===== src/rtl/alu_cmd_sequencer.sv =====
// alu_cmd_sequencer: valid/ready command wrapper around a combinational ALU; SEQ_STICKY_FLAGS_EN adds sticky {err,un,of}.
// Latency: result valid one cycle after accept; a held result stalls new commands until res_ready.
module alu_cmd_sequencer #(
  parameter int WIDTH = 4,
  parameter int OPW   = 4,
  parameter int CNTW  = 8
) (
  input  logic             clk,
  input  logic             rst,
  input  logic             cmd_valid,
  output logic             cmd_ready,
  input  logic [WIDTH-1:0] cmd_a,
  input  logic [WIDTH-1:0] cmd_b,
  input  logic [OPW-1:0]   cmd_op,
  output logic [WIDTH-1:0] alu_a,
  output logic [WIDTH-1:0] alu_b,
  output logic [OPW-1:0]   alu_op,
  input  logic [WIDTH-1:0] alu_out,
  input  logic             alu_of,
  input  logic             alu_un,
  input  logic             alu_err,
  input  logic             alu_zero,
  output logic             res_valid,
  input  logic             res_ready,
  output logic [WIDTH-1:0] res_data,
  output logic [3:0]       res_flags,
  output logic             busy,
  output logic [CNTW-1:0]  cmd_count
`ifdef SEQ_STICKY_FLAGS_EN
  ,
  output logic [2:0]       sticky_flags,
  input  logic             sticky_clr
`endif
);

  typedef enum logic [1:0] {
    IDLE = 2'd0,
    EXEC = 2'd1,
    DONE = 2'd2
  } state_t;

  state_t           state_q, state_d;
  logic [WIDTH-1:0] alu_a_q, alu_a_d;
  logic [WIDTH-1:0] alu_b_q, alu_b_d;
  logic [OPW-1:0]   alu_op_q, alu_op_d;
  logic [WIDTH-1:0] res_data_q, res_data_d;
  logic [3:0]       res_flags_q, res_flags_d;
  logic [CNTW-1:0]  cmd_count_q, cmd_count_d;
`ifdef SEQ_STICKY_FLAGS_EN
  logic [2:0]       sticky_q, sticky_d;
`endif

  always_comb begin
    state_d     = state_q;
    alu_a_d     = alu_a_q;
    alu_b_d     = alu_b_q;
    alu_op_d    = alu_op_q;
    res_data_d  = res_data_q;
    res_flags_d = res_flags_q;
    cmd_count_d = cmd_count_q;
    cmd_ready   = 1'b0;
`ifdef SEQ_STICKY_FLAGS_EN
    sticky_d    = sticky_clr ? 3'b000 : sticky_q;
`endif

    case (state_q)
      IDLE: begin
        cmd_ready = 1'b1;
        if (cmd_valid) begin
          alu_a_d  = cmd_a;
          alu_b_d  = cmd_b;
          alu_op_d = cmd_op;
          state_d  = EXEC;
        end
      end
      EXEC: begin
        res_data_d  = alu_out;
        res_flags_d = {alu_err, alu_un, alu_of, alu_zero};
`ifdef SEQ_STICKY_FLAGS_EN
        // A capture in the same cycle as a clear survives the clear.
        sticky_d    = sticky_d | {alu_err, alu_un, alu_of};
`endif
        state_d     = DONE;
      end
      DONE: begin
        cmd_ready = res_ready;
        if (res_ready) begin
          cmd_count_d = cmd_count_q + CNTW'(1);
          if (cmd_valid) begin
            alu_a_d  = cmd_a;
            alu_b_d  = cmd_b;
            alu_op_d = cmd_op;
            state_d  = EXEC;
          end else begin
            state_d  = IDLE;
          end
        end
      end
      default: state_d = IDLE;
    endcase

    if (rst) cmd_ready = 1'b0;
  end

  always_ff @(posedge clk) begin
    if (rst) begin
      state_q     <= IDLE;
      alu_a_q     <= '0;
      alu_b_q     <= '0;
      alu_op_q    <= '0;
      res_data_q  <= '0;
      res_flags_q <= '0;
      cmd_count_q <= '0;
`ifdef SEQ_STICKY_FLAGS_EN
      sticky_q    <= '0;
`endif
    end else begin
      state_q     <= state_d;
      alu_a_q     <= alu_a_d;
      alu_b_q     <= alu_b_d;
      alu_op_q    <= alu_op_d;
      res_data_q  <= res_data_d;
      res_flags_q <= res_flags_d;
      cmd_count_q <= cmd_count_d;
`ifdef SEQ_STICKY_FLAGS_EN
      sticky_q    <= sticky_d;
`endif
    end
  end

  assign alu_a     = alu_a_q;
  assign alu_b     = alu_b_q;
  assign alu_op    = alu_op_q;
  assign res_valid = (state_q == DONE);
  assign res_data  = res_data_q;
  assign res_flags = res_flags_q;
  assign busy      = (state_q != IDLE);
  assign cmd_count = cmd_count_q;
`ifdef SEQ_STICKY_FLAGS_EN
  assign sticky_flags = sticky_q;
`endif

endmodule


===== config.mk =====
export PLATFORM = ihp-sg13g2
export DESIGN_NAME = alu_cmd_sequencer
export DESIGN_NICKNAME = d
export VERILOG_FILES = /design/src/rtl/alu_cmd_sequencer.sv
export SDC_FILE = /design/constraint.sdc
export NUM_CORES = 1
export LEC_CHECK = 0
export BUFFER_PORTS_ARGS = -buffer_cell sg13g2_buf_4
export CORE_MARGIN = 30
export CORE_UTILIZATION = 30
export DETAILED_ROUTE_END_ITERATION = 8
export HOLD_SLACK_MARGIN = 0.03
export MAX_ROUTING_LAYER = Metal4
export PLACE_DENSITY = 0.55
export SLEW_MARGIN = 15
export SYNTH_ARGS = -nofsm -noshare
export SYNTH_HDL_FRONTEND = slang
export SYNTH_SLANG_ARGS = --single-unit

===== constraint.sdc =====
create_clock -name clk -period 1.04 [get_ports clk]
set_input_delay 0.156 -clock clk [delete_from_list [all_inputs] [get_ports clk]]
set_output_delay 0.156 -clock clk [all_outputs]
set_load 0.01 [all_outputs]

==> results.md, run 1 <==
* RD Place Congestion at 0.6511
* Critical path cell sequence: nand3b_1, buf_1, buf_1, buf_1, nor3_2, xnor2_1, nor2_1
* Sequential share of the synthesized area at 0.6104
* Number of global-route vias before repair at 1,221
* Crit path launch type: flip-flop
* DR DRC count at 0
* Area of the multi-input gates at 880.0 um^2
* CP dominant cell by count: buf_1
* Die Wd at 149.6 um
* Rows at 23
* Max-slew headroom at 0.9258
* CP delay by family, top: buffers and inverters
* Die area at 0.02238 mm^2
* Pwr/cell area at 674.0 mW/mm^2
* Worst Setup End Kind: flip-flop
* Top FF cell, synth: dfrbpq_1
* Critical path data arrival time at 1.08 ns
* Max stage delay on crit path at 0.21 ns
* Hold-fix buffers, CTS at 0
* Seq cells post-synth at 30
* Final instance area at 0.003676 mm^2
* Fin crit share at 0.9362
* Initial Util at 0.3102
* Overflow after GRT at 0
* FILL cells at 481
* Clock slew at reported path FFs at 0.04 ns
* Setup Skew at 0.004619 ns
* CP required at 1.14 ns
* Crit Path Max Fanout at 8
* 1st-pass router iterations at 3
* Tmin final at 0.9737 ns
* Total vias in the final route at 1,105
* Core box area at 0.007762 mm^2
* Antenna cells at 0
* CTS tree: built
* DP Area at 0.003467 mm^2
* Max-slew violations at 0
* Total CTS buffers at 9
* Status: finished clean
* H-tree depth at 3
* Yosys warnings at 1
* Peak supply drop at 6.549 mV
* Sink Count at 30
* GRT Overall Usage at 0.05062
* Final Hold Violating Endpoints at 0
* Wirelength per Cell at 23.58 um
* Tapcell count at 0
* Sequential standard cell area at 0.001473 mm^2
* WP buf/inv at 3
* Post-DP HPWL at 4753 um
* PortBufs at 54
* Max-cap viol count at 0
* Routed WL at 5776 um
* CP max-delay cell: dfrbpq_2
* Largest net degree at the start of global routing at 9
* Skew-Pair Late Insertion Delay at 0.22 ns
* HP Class: in2reg
* I/O pin cnt at 55
* Clk root buf: buf_4
* Fmax at 1.027 GHz
* DIE HEIGHT at 149.6 um
* Syn_area_per_cell at 17.20 um^2
* Fin Setup TNS at 0 ns
* First-pass GRT wire length at 8373 um
* Leakage at 274.2 nW
* Initial antenna violation count at 0
* Iter 0 DRT Violations at 28
* Synth Instances at 140
* P&R area growth vs syn at 52.68%
* Layout Nets at 269
* Setup violations, final at 0
* Setup CP Type: reg2reg
* Pwr Total at 0.002477 W
* Vias/cell at 4.510
* Synthesized area at 0.002408 mm^2
* Max-fanout violation count at 0
* Fraction of layout cells with a size suffix above 1 at 0.2980
* Netlist cell types at 18
* Slew of the pin with the lowest slew margin at 0.1860 ns
* CTS Buffer Depth at 2
* Antenna Violating Nets Remaining at 0
* RSZ-0062 raised after global routing: no
-- cell usage in the layout, fill, tap and decap left out --
cell       n
or3_2      1
buf_1     14
nor2_1    11
nor3_1     2
a21oi_2    1
nand2_1   42
nor3_2     2
or2_1      1
nand3b_1   1
a21oi_1   21
nor4_1     1
dfrbpq_1  28
nor2b_1    3
buf_2      2
dfrbpq_2   2
buf_4     62
inv_1      7
nor4_2     1
nand2b_1   2
tiehi     30
buf_8      2
xnor2_1    8
nand3_1    1
-- cells in the mapped netlist (2+ instances only) --
cell	number	area, um^2
nor3_1	4	36.29
nor4_1	2	21.77
buf_1	3	21.77
nand2b_1	2	18.14
xnor2_1	8	116.1
inv_1	5	27.22
nor2b_1	3	27.22
a21oi_1	22	199.6
nor2_1	11	79.83
nand2_1	42	304.8
dfrbpq_1	30	1470
buf_2	2	18.14
-- kinds of logic (layout without fill, tap and decap cells) --
kind of cell           count (synthesis)  in the layout  synth area share
AND/OR/NAND/NOR                       68             68            0.2216
flip-flops                            30             30            0.6104
AO/OA/AOI/OAI                         22             22           0.08289
buffers and inverters                 11             87           0.03391
XOR/XNOR                               8              8           0.04823
other                                  1             30          0.003014
-- per-layer routing --
| metal | global-route usage | up-vias | wire (um) |
|---|---|---|---|
| Metal5 | - | - | 0 |
| Metal4 | 0 | 0 | 0 |
| Metal3 | 0.06212 | 0 | 2718 |
| Metal2 | 0.08639 | 452 | 3058 |
| Metal1 | - | 653 | - |
-- worst paths after layout --
kind / start / end / slack [ns] / cells past startpoint
min reg2reg: alu_b[3] / alu_b[3] / 0.30 / 2
min: rst / alu_b[1] / 0.09 / 2
max: state_q[0] / cmd_count[5] / 0.07 / 7
max reg2reg: state_q[0] / cmd_count[5] / 0.07 / 7
-- report_power, final --
part           total, W  switching [W]  internal [W]
Clock          0.000608       0.000287      0.000321
Sequential      0.00164      0.0000182       0.00162
Combinational  0.000232       0.000103      0.000129
Total           0.00248       0.000408       0.00207
-- state kept, by name, summed over array words and instances (netlist names) --
register,flops
alu_op,4
res_flags,4
alu_a,4
cmd_count,8
state_q,2
alu_b,4
res_data,4
-- cell type report --
class,instances,area share
multi-input cells,98,0.2394
tie cells,30,0.05923
repair buffers,71,0.2547
clock buffers,9,0.03554
inverters,5,0.007404
clock inverters,2,0.002962
flip-flops and latches,30,0.4008
-- what timing repair did --
item                       in CTS  in global routing
gates resized for setup         4                  4
setup buffers                   2                  1
pin swaps                       0                  1
setup endpoints to repair       1                  4
-- metrics by stage --
| stage | std cells | utilization | worst slack (ns) | hold WS, ns |
|---|---|---|---|---|
| 5_1_grt | 245 | 0.4736 | 0.0008329 | 0.07953 |
| 6_report | 245 | 0.4736 | 0.06631 | 0.09192 |
| 3_5_place_dp | 231 | 0.4467 | 0.09936 | 0.2920 |
| 3_3_place_gp | 231 | 0.4467 | 0.09803 | 0.2896 |
| 4_1_cts | 244 | 0.4682 | 0.01081 | 0.08706 |
| 2_1_floorplan | 169 | - | 0.1766 | 0.2087 |
Power figures use the tool's default switching activity.
==> run 2: changes to the inputs <==
CORE_UTILIZATION = 49   (was 30)
PLACE_DENSITY = 0.82   (was 0.55)
==> run 2 against run 1 <==
  * Utilization grew 30 points
  * Wire length shrank 0.29%
  * Worst setup slack lost 0.0021 ns
  * Cell area shrank 0.94%
  * First-iteration DRC count grew 36%
  * Sequential share of layout area grew 0.38 points
  * Global-route usage grew 1.6 points
  * Via count grew 7.7%
  * Largest cell class unchanged
==> results.md, run 2 (synthesis gave the netlist of run 1 again) <==
* Status: finished clean
* HP Class: in2reg
* Setup violations, final at 0
* Total vias in the final route at 1,190
* Critical path cell sequence: buf_2, or2_1, a21oi_2, buf_4
* Reg2Reg Depth at 6
* Largest net degree at the start of global routing at 9
* PortBufs at 54
* RD Place Congestion at 0.7021
* Antenna cells at 0
* GRT Overall Usage at 0.06635
* DP Area at 0.003458 mm^2
* I/O pin cnt at 55
* Fin Setup TNS at 0 ns
* Setup CP Type: reg2out
* P&R area growth vs syn at 51.24%
* Fraction of layout cells with a size suffix above 1 at 0.2910
* Final Hold Violating Endpoints at 0
* Hold-fix buffers, CTS at 0
* DIE HEIGHT at 130.1 um
* Die Wd at 130.1 um
* Number of global-route vias before repair at 1,236
* CP max-delay cell: dfrbpq_2
* Commonest non-fill, non-tap cells in the layout: buf_4, nand2_1, tiehi
* Final instance area at 0.003642 mm^2
* Worst Hold End: alu_op[3]
* Antenna Violating Nets Remaining at 0
* Hold Crit Depth at 2
* Fin crit share at 0.9383
* First-pass GRT wire length at 8676 um
* Initial Util at 0.5084
* Max-fanout violation count at 0
* Clk root buf: buf_4
* Crit path launch type: flip-flop
* Max stage delay on crit path at 0.20 ns
* Post-DP HPWL at 4917 um
* Worst r2r src: state_q[0]
* Setup Skew at 0.003449 ns
* Clock slew at reported path FFs at 0.04 ns
* Routed WL at 5759 um
* Pwr/cell area at 674.2 mW/mm^2
* DR DRC count at 0
* 1st-pass router iterations at 4
* Layout Nets at 268
* Total CTS buffers at 9
* Sink Count at 30
* Iter 0 DRT Violations at 38
* Worst Setup End Kind: primary output
* Skew-Pair Late Insertion Delay at 0.22 ns
* Initial antenna violation count at 0
* Tmin final at 0.9758 ns
* Peak supply drop at 4.460 mV
* Max-cap viol count at 0
* Rows at 18
* Vias/cell at 4.877
* Tapcell count at 0
* Leakage at 95.69 nW
* Core box area at 0.004736 mm^2
* Overflow after GRT at 0
* CP required at 0.88 ns
* RR Endpoint: cmd_count[6]
* Max-slew violations at 0
* Fmax at 1.025 GHz
* Max-slew headroom at 0.8780
* Critical path data arrival time at 0.82 ns
* Most common cell after layout, fill and taps aside: buf_4
* Crit Path Max Fanout at 5
* H-tree depth at 3
* RSZ-0062 raised after global routing: no
* Slew of the pin with the lowest slew margin at 0.3058 ns
* Number of flip-flops in the largest register at 8
* Flop-to-flop setup slack at 0.08 ns
* Die area at 0.01692 mm^2
* CTS tree: built
* CTS Buffer Depth at 2
* Wirelength per Cell at 23.60 um
* Hold path startpoint: rst
run 2: changes by cell type in the layout (fill, tap and decap cells not counted), sizes merged:
cell  before  now
buf       80   79
run 2: metal layers:
metal	routed length, um	vias up	GRT usage	part of all wire
Metal1	-	655	-	-
Metal3	2524	23	0.07566	0.44
Metal5	0	-	-	0
Metal2	3125	512	0.1206	0.54
Metal4	109	0	0	0.019
run 2: timing repair:
action,in CTS,in global routing
resized for setup,0,5
setup buffers,1,2
endpoints found under the setup margin,1,8
pin swaps,1,3
run 2: final cells by class:
cell class	count	area [um^2]
sequential	30	1473
fill	209	1094
timing repair buffer	70	927.2
multi-input combinational	98	854.6
tie	30	217.7
clock buffer	9	130.6
inverter	5	27.22
clock inverter	2	10.89
run 2: how the worst max path moves through the flow:
stage	from	endpoint	slack, ns	cells after the start
2_1_floorplan	state_q[0]	cmd_count[7]	0.18	5
3_3_place_gp	res_ready	cmd_count[5]	0.08	6
3_5_place_dp	state_q[1]	cmd_count[5]	0.02	5
4_1_cts	state_q[1]	cmd_ready	0.006	3
5_1_grt	state_q[0]	cmd_ready	0.01	4
6_report	state_q[0]	cmd_ready	0.06	4
run 2: critical path: cells and delay by family, from the launching register on:
kind,cells,cell delay (ns)
DFF,1,0.20
and+or+nand+nor,1,0.13
AOI/OAI and AO/OA,1,0.08
buffers and inverters,2,0.19
run 2: power by group:
| part | total (W) | switching [W] | internal, W |
|---|---|---|---|
| Combinational | 0.000233 | 0.000105 | 0.000128 |
| Sequential | 0.00164 | 0.0000181 | 0.00162 |
| Clock | 0.000585 | 0.000264 | 0.000321 |
run 2: stage by stage:
stage / power (W) / worst slack, ns / instances / hold slack, ns / util
2_1_floorplan: 0.001735 / 0.1766 / 169 / 0.2087 / -
3_5_place_dp: 0.001882 / 0.02271 / 230 / 0.2920 / 0.7303
3_3_place_gp: 0.001874 / 0.07916 / 230 / 0.2872 / 0.7303
5_1_grt: 0.002542 / 0.009762 / 244 / 0.08384 / 0.7690
4_1_cts: 0.002465 / 0.006082 / 242 / 0.08918 / 0.7617
6_report: 0.002455 / 0.06417 / 244 / 0.08944 / 0.7690
==> run 3: changes to the inputs <==
BUFFER_PORTS_ARGS = -buffer_cell sg13g2_buf_2   (was -buffer_cell sg13g2_buf_4)
CORE_UTILIZATION = 51   (was 49)
CTS_BUF_LIST = sg13g2_buf_4   (was unset)
PLACE_DENSITY = unset   (was 0.82)
PLACE_DENSITY_LB_ADDON = 0.2   (was unset)
==> run 3 against run 2 <==
  * Total power down 2.1%
  * Critical path depth is 2 higher
  * Register-to-register slack got worse by 0.06 ns
  * Clock skew up 0.0016 ns
  * Sequential cell count stayed put
  * First-iteration DRC count grew 42%
  * Hold slack gained 0.023 ns
  * Via count is 5.7% lower
  * Largest cell class unchanged
  * Fmax is 4.4% lower
==> results.md, run 3 (synthesis gave the netlist of run 1 again) <==
* Status: finished clean
* Clk root buf: buf_4
* CTS tree: built
* Initial antenna violation count at 0
* Core box area at 0.004638 mm^2
* Die Wd at 128.7 um
* Setup violations, final at 0
* Post-route Metal2 wirelength at 2976 um
* Crit path launch type: flip-flop
* DP Cell Count at 228
* Tmin final at 1.021 ns
* Worst r2r src: state_q[1]
* Antenna Violating Nets Remaining at 0
* CP dominant cell by count: buf_1
* Slew of the pin with the lowest slew margin at 0.2189 ns
* Hold-fix buffers, CTS at 0
* Setup Skew at 0.005011 ns
* CP required at 1.13 ns
* Overflow after GRT at 0
* Total CTS buffers at 9
* Critical path data arrival time at 1.11 ns
* DIE HEIGHT at 128.7 um
* HP Class: in2reg
* Post-DP HPWL at 4436 um
* Leakage at 94.65 nW
* Crit Path Max Fanout at 5
* Largest net degree at the start of global routing at 9
* Metal4 wire length at 41 um
* Commonest non-fill, non-tap cells in the layout: buf_2, nand2_1, tiehi
* DR DRC count at 0
* Hold_ws at 0.1123 ns
* Final core occ at 0.7183
* I/O pin cnt at 55
* Die area at 0.01657 mm^2
* Final Hold Violating Endpoints at 0
* Initial Util at 0.5192
* First-pass GRT wire length at 7956 um
* Wirelength per Cell at 22.07 um
* Hold path startpoint: alu_out[3]
* Fin crit share at 0.9815
* Hold Crit Depth at 3
* Layout Nets at 267
* Worst Setup End Kind: flip-flop
* Tapcell count at 0
* Number of global-route vias before repair at 1,257
* Number of flip-flops in the largest register at 8
* Max stage delay on crit path at 0.22 ns
* Vias/cell at 4.617
* Antenna cells at 0
* Iter 0 DRT Violations at 54
* Total vias in the final route at 1,122
* Pwr Total at 0.002405 W
* Max-slew headroom at 0.9127
* Max-cap viol count at 0
* Setup CP Type: reg2reg
* PortBufs at 54
* RR Endpoint: cmd_count[6]
* Worst Hold End: res_data[3]
* Reg2Reg Depth at 6
* Pwr/cell area at 721.9 mW/mm^2
* Max-slew violations at 0
* GRT Overall Usage at 0.06382
* Clock slew at reported path FFs at 0.04 ns
* Fraction of layout cells with a size suffix above 1 at 0.2922
* Routed Metal3 length at 2345 um
* CTS Buffer Depth at 2
* Peak supply drop at 12.41 mV
* Critical path cell sequence: nand3b_1, buf_1, buf_1, nor4_1, xnor2_1, nor2_1
* Skew-Pair Late Insertion Delay at 0.21 ns
* H-tree depth at 3
* P&R area growth vs syn at 38.36%
* Most common cell after layout, fill and taps aside: buf_2
* Flop-to-flop setup slack at 0.02 ns
* Place WS at 0.07196 ns
* Fmax at 0.9797 GHz
* Final WS setup at 0.01925 ns
* Sink Count at 30
* Rows at 18
* Max-fanout violation count at 0
* 1st-pass router iterations at 4
* RD Place Congestion at 0.6518
* CP max-delay cell: nor4_1
* Fin cells at 243
* Routed WL at 5363 um
## run 3: cell types whose count changed in the layout (fill, tap and decap cells not counted)
cell | before | now
buf_4 | 64 | 9
nor2b_1 | 3 | 2
dfrbpq_2 | 2 | 1
buf_8 | 1 | 0
nor4_1 | 2 | 1
nor2b_2 | 0 | 1
nor4_2 | 0 | 1
dfrbpq_1 | 28 | 29
buf_2 | 2 | 57
## run 3: area by class of cell
| cell class | instances | area, um^2 |
|---|---|---|
| Clock inverter | 2 | 10.89 |
| Inverter | 5 | 27.22 |
| Sequential cell | 30 | 1471 |
| Timing Repair Buffer | 69 | 604.2 |
| Multi-Input combinational cell | 98 | 869.1 |
| Tie cell | 30 | 217.7 |
| Fill cell | 243 | 1306 |
| Clock buffer | 9 | 130.6 |
## run 3: worst max-delay path by stage
stage / slack (ns) / cells after the start / startpoint / to
floorplan: 0.18 / 5 / state_q[0] / cmd_count[7]
global placement: 0.12 / 5 / state_q[1] / cmd_count[2]
CTS: 0.002 / 4 / state_q[1] / cmd_ready
finish: 0.02 / 6 / state_q[1] / cmd_count[6]
detailed placement: 0.07 / 5 / state_q[1] / alu_b[3]
global route: -0.04 / 6 / state_q[1] / cmd_count[6]
## run 3: critical path: cells and delay by family (launching register included)
kind / cells / cell delay, ns
simple gates: 3 / 0.38
flops: 1 / 0.20
buf+inv: 2 / 0.19
xor+xnor: 1 / 0.14
## run 3: routing by layer
| layer | part of all wire | GRT usage |
|---|---|---|
| Metal5 | 0 | - |
| Metal3 | 0.44 | 0.07295 |
| Metal2 | 0.55 | 0.1157 |
| Metal4 | 0.0076 | 0 |
## run 3: repair_timing
item	CTS	global route
endpoints found under the hold margin	0	0
endpoints found under the setup margin	1	19
setup buffers	2	2
pin swaps	1	1
resized for setup	1	5
## run 3: through the flow
| stage | area (um^2) | setup TNS, ns |
|---|---|---|
| after global placement | 3135 | 0 |
| after detailed placement | 3135 | 0 |
| after floorplan | 2618 | 0 |
| final | 3331 | 0 |
| after global routing | 3331 | -0.03531 |
| after CTS | 3293 | 0 |
## run 3: power breakdown
| part | switching (W) | internal, W |
|---|---|---|
| sequential | 0.0000143 | 0.00162 |
| clock | 0.000265 | 0.000321 |
| combinational | 0.000103 | 0.0000830 |
| total | 0.000382 | 0.00202 |
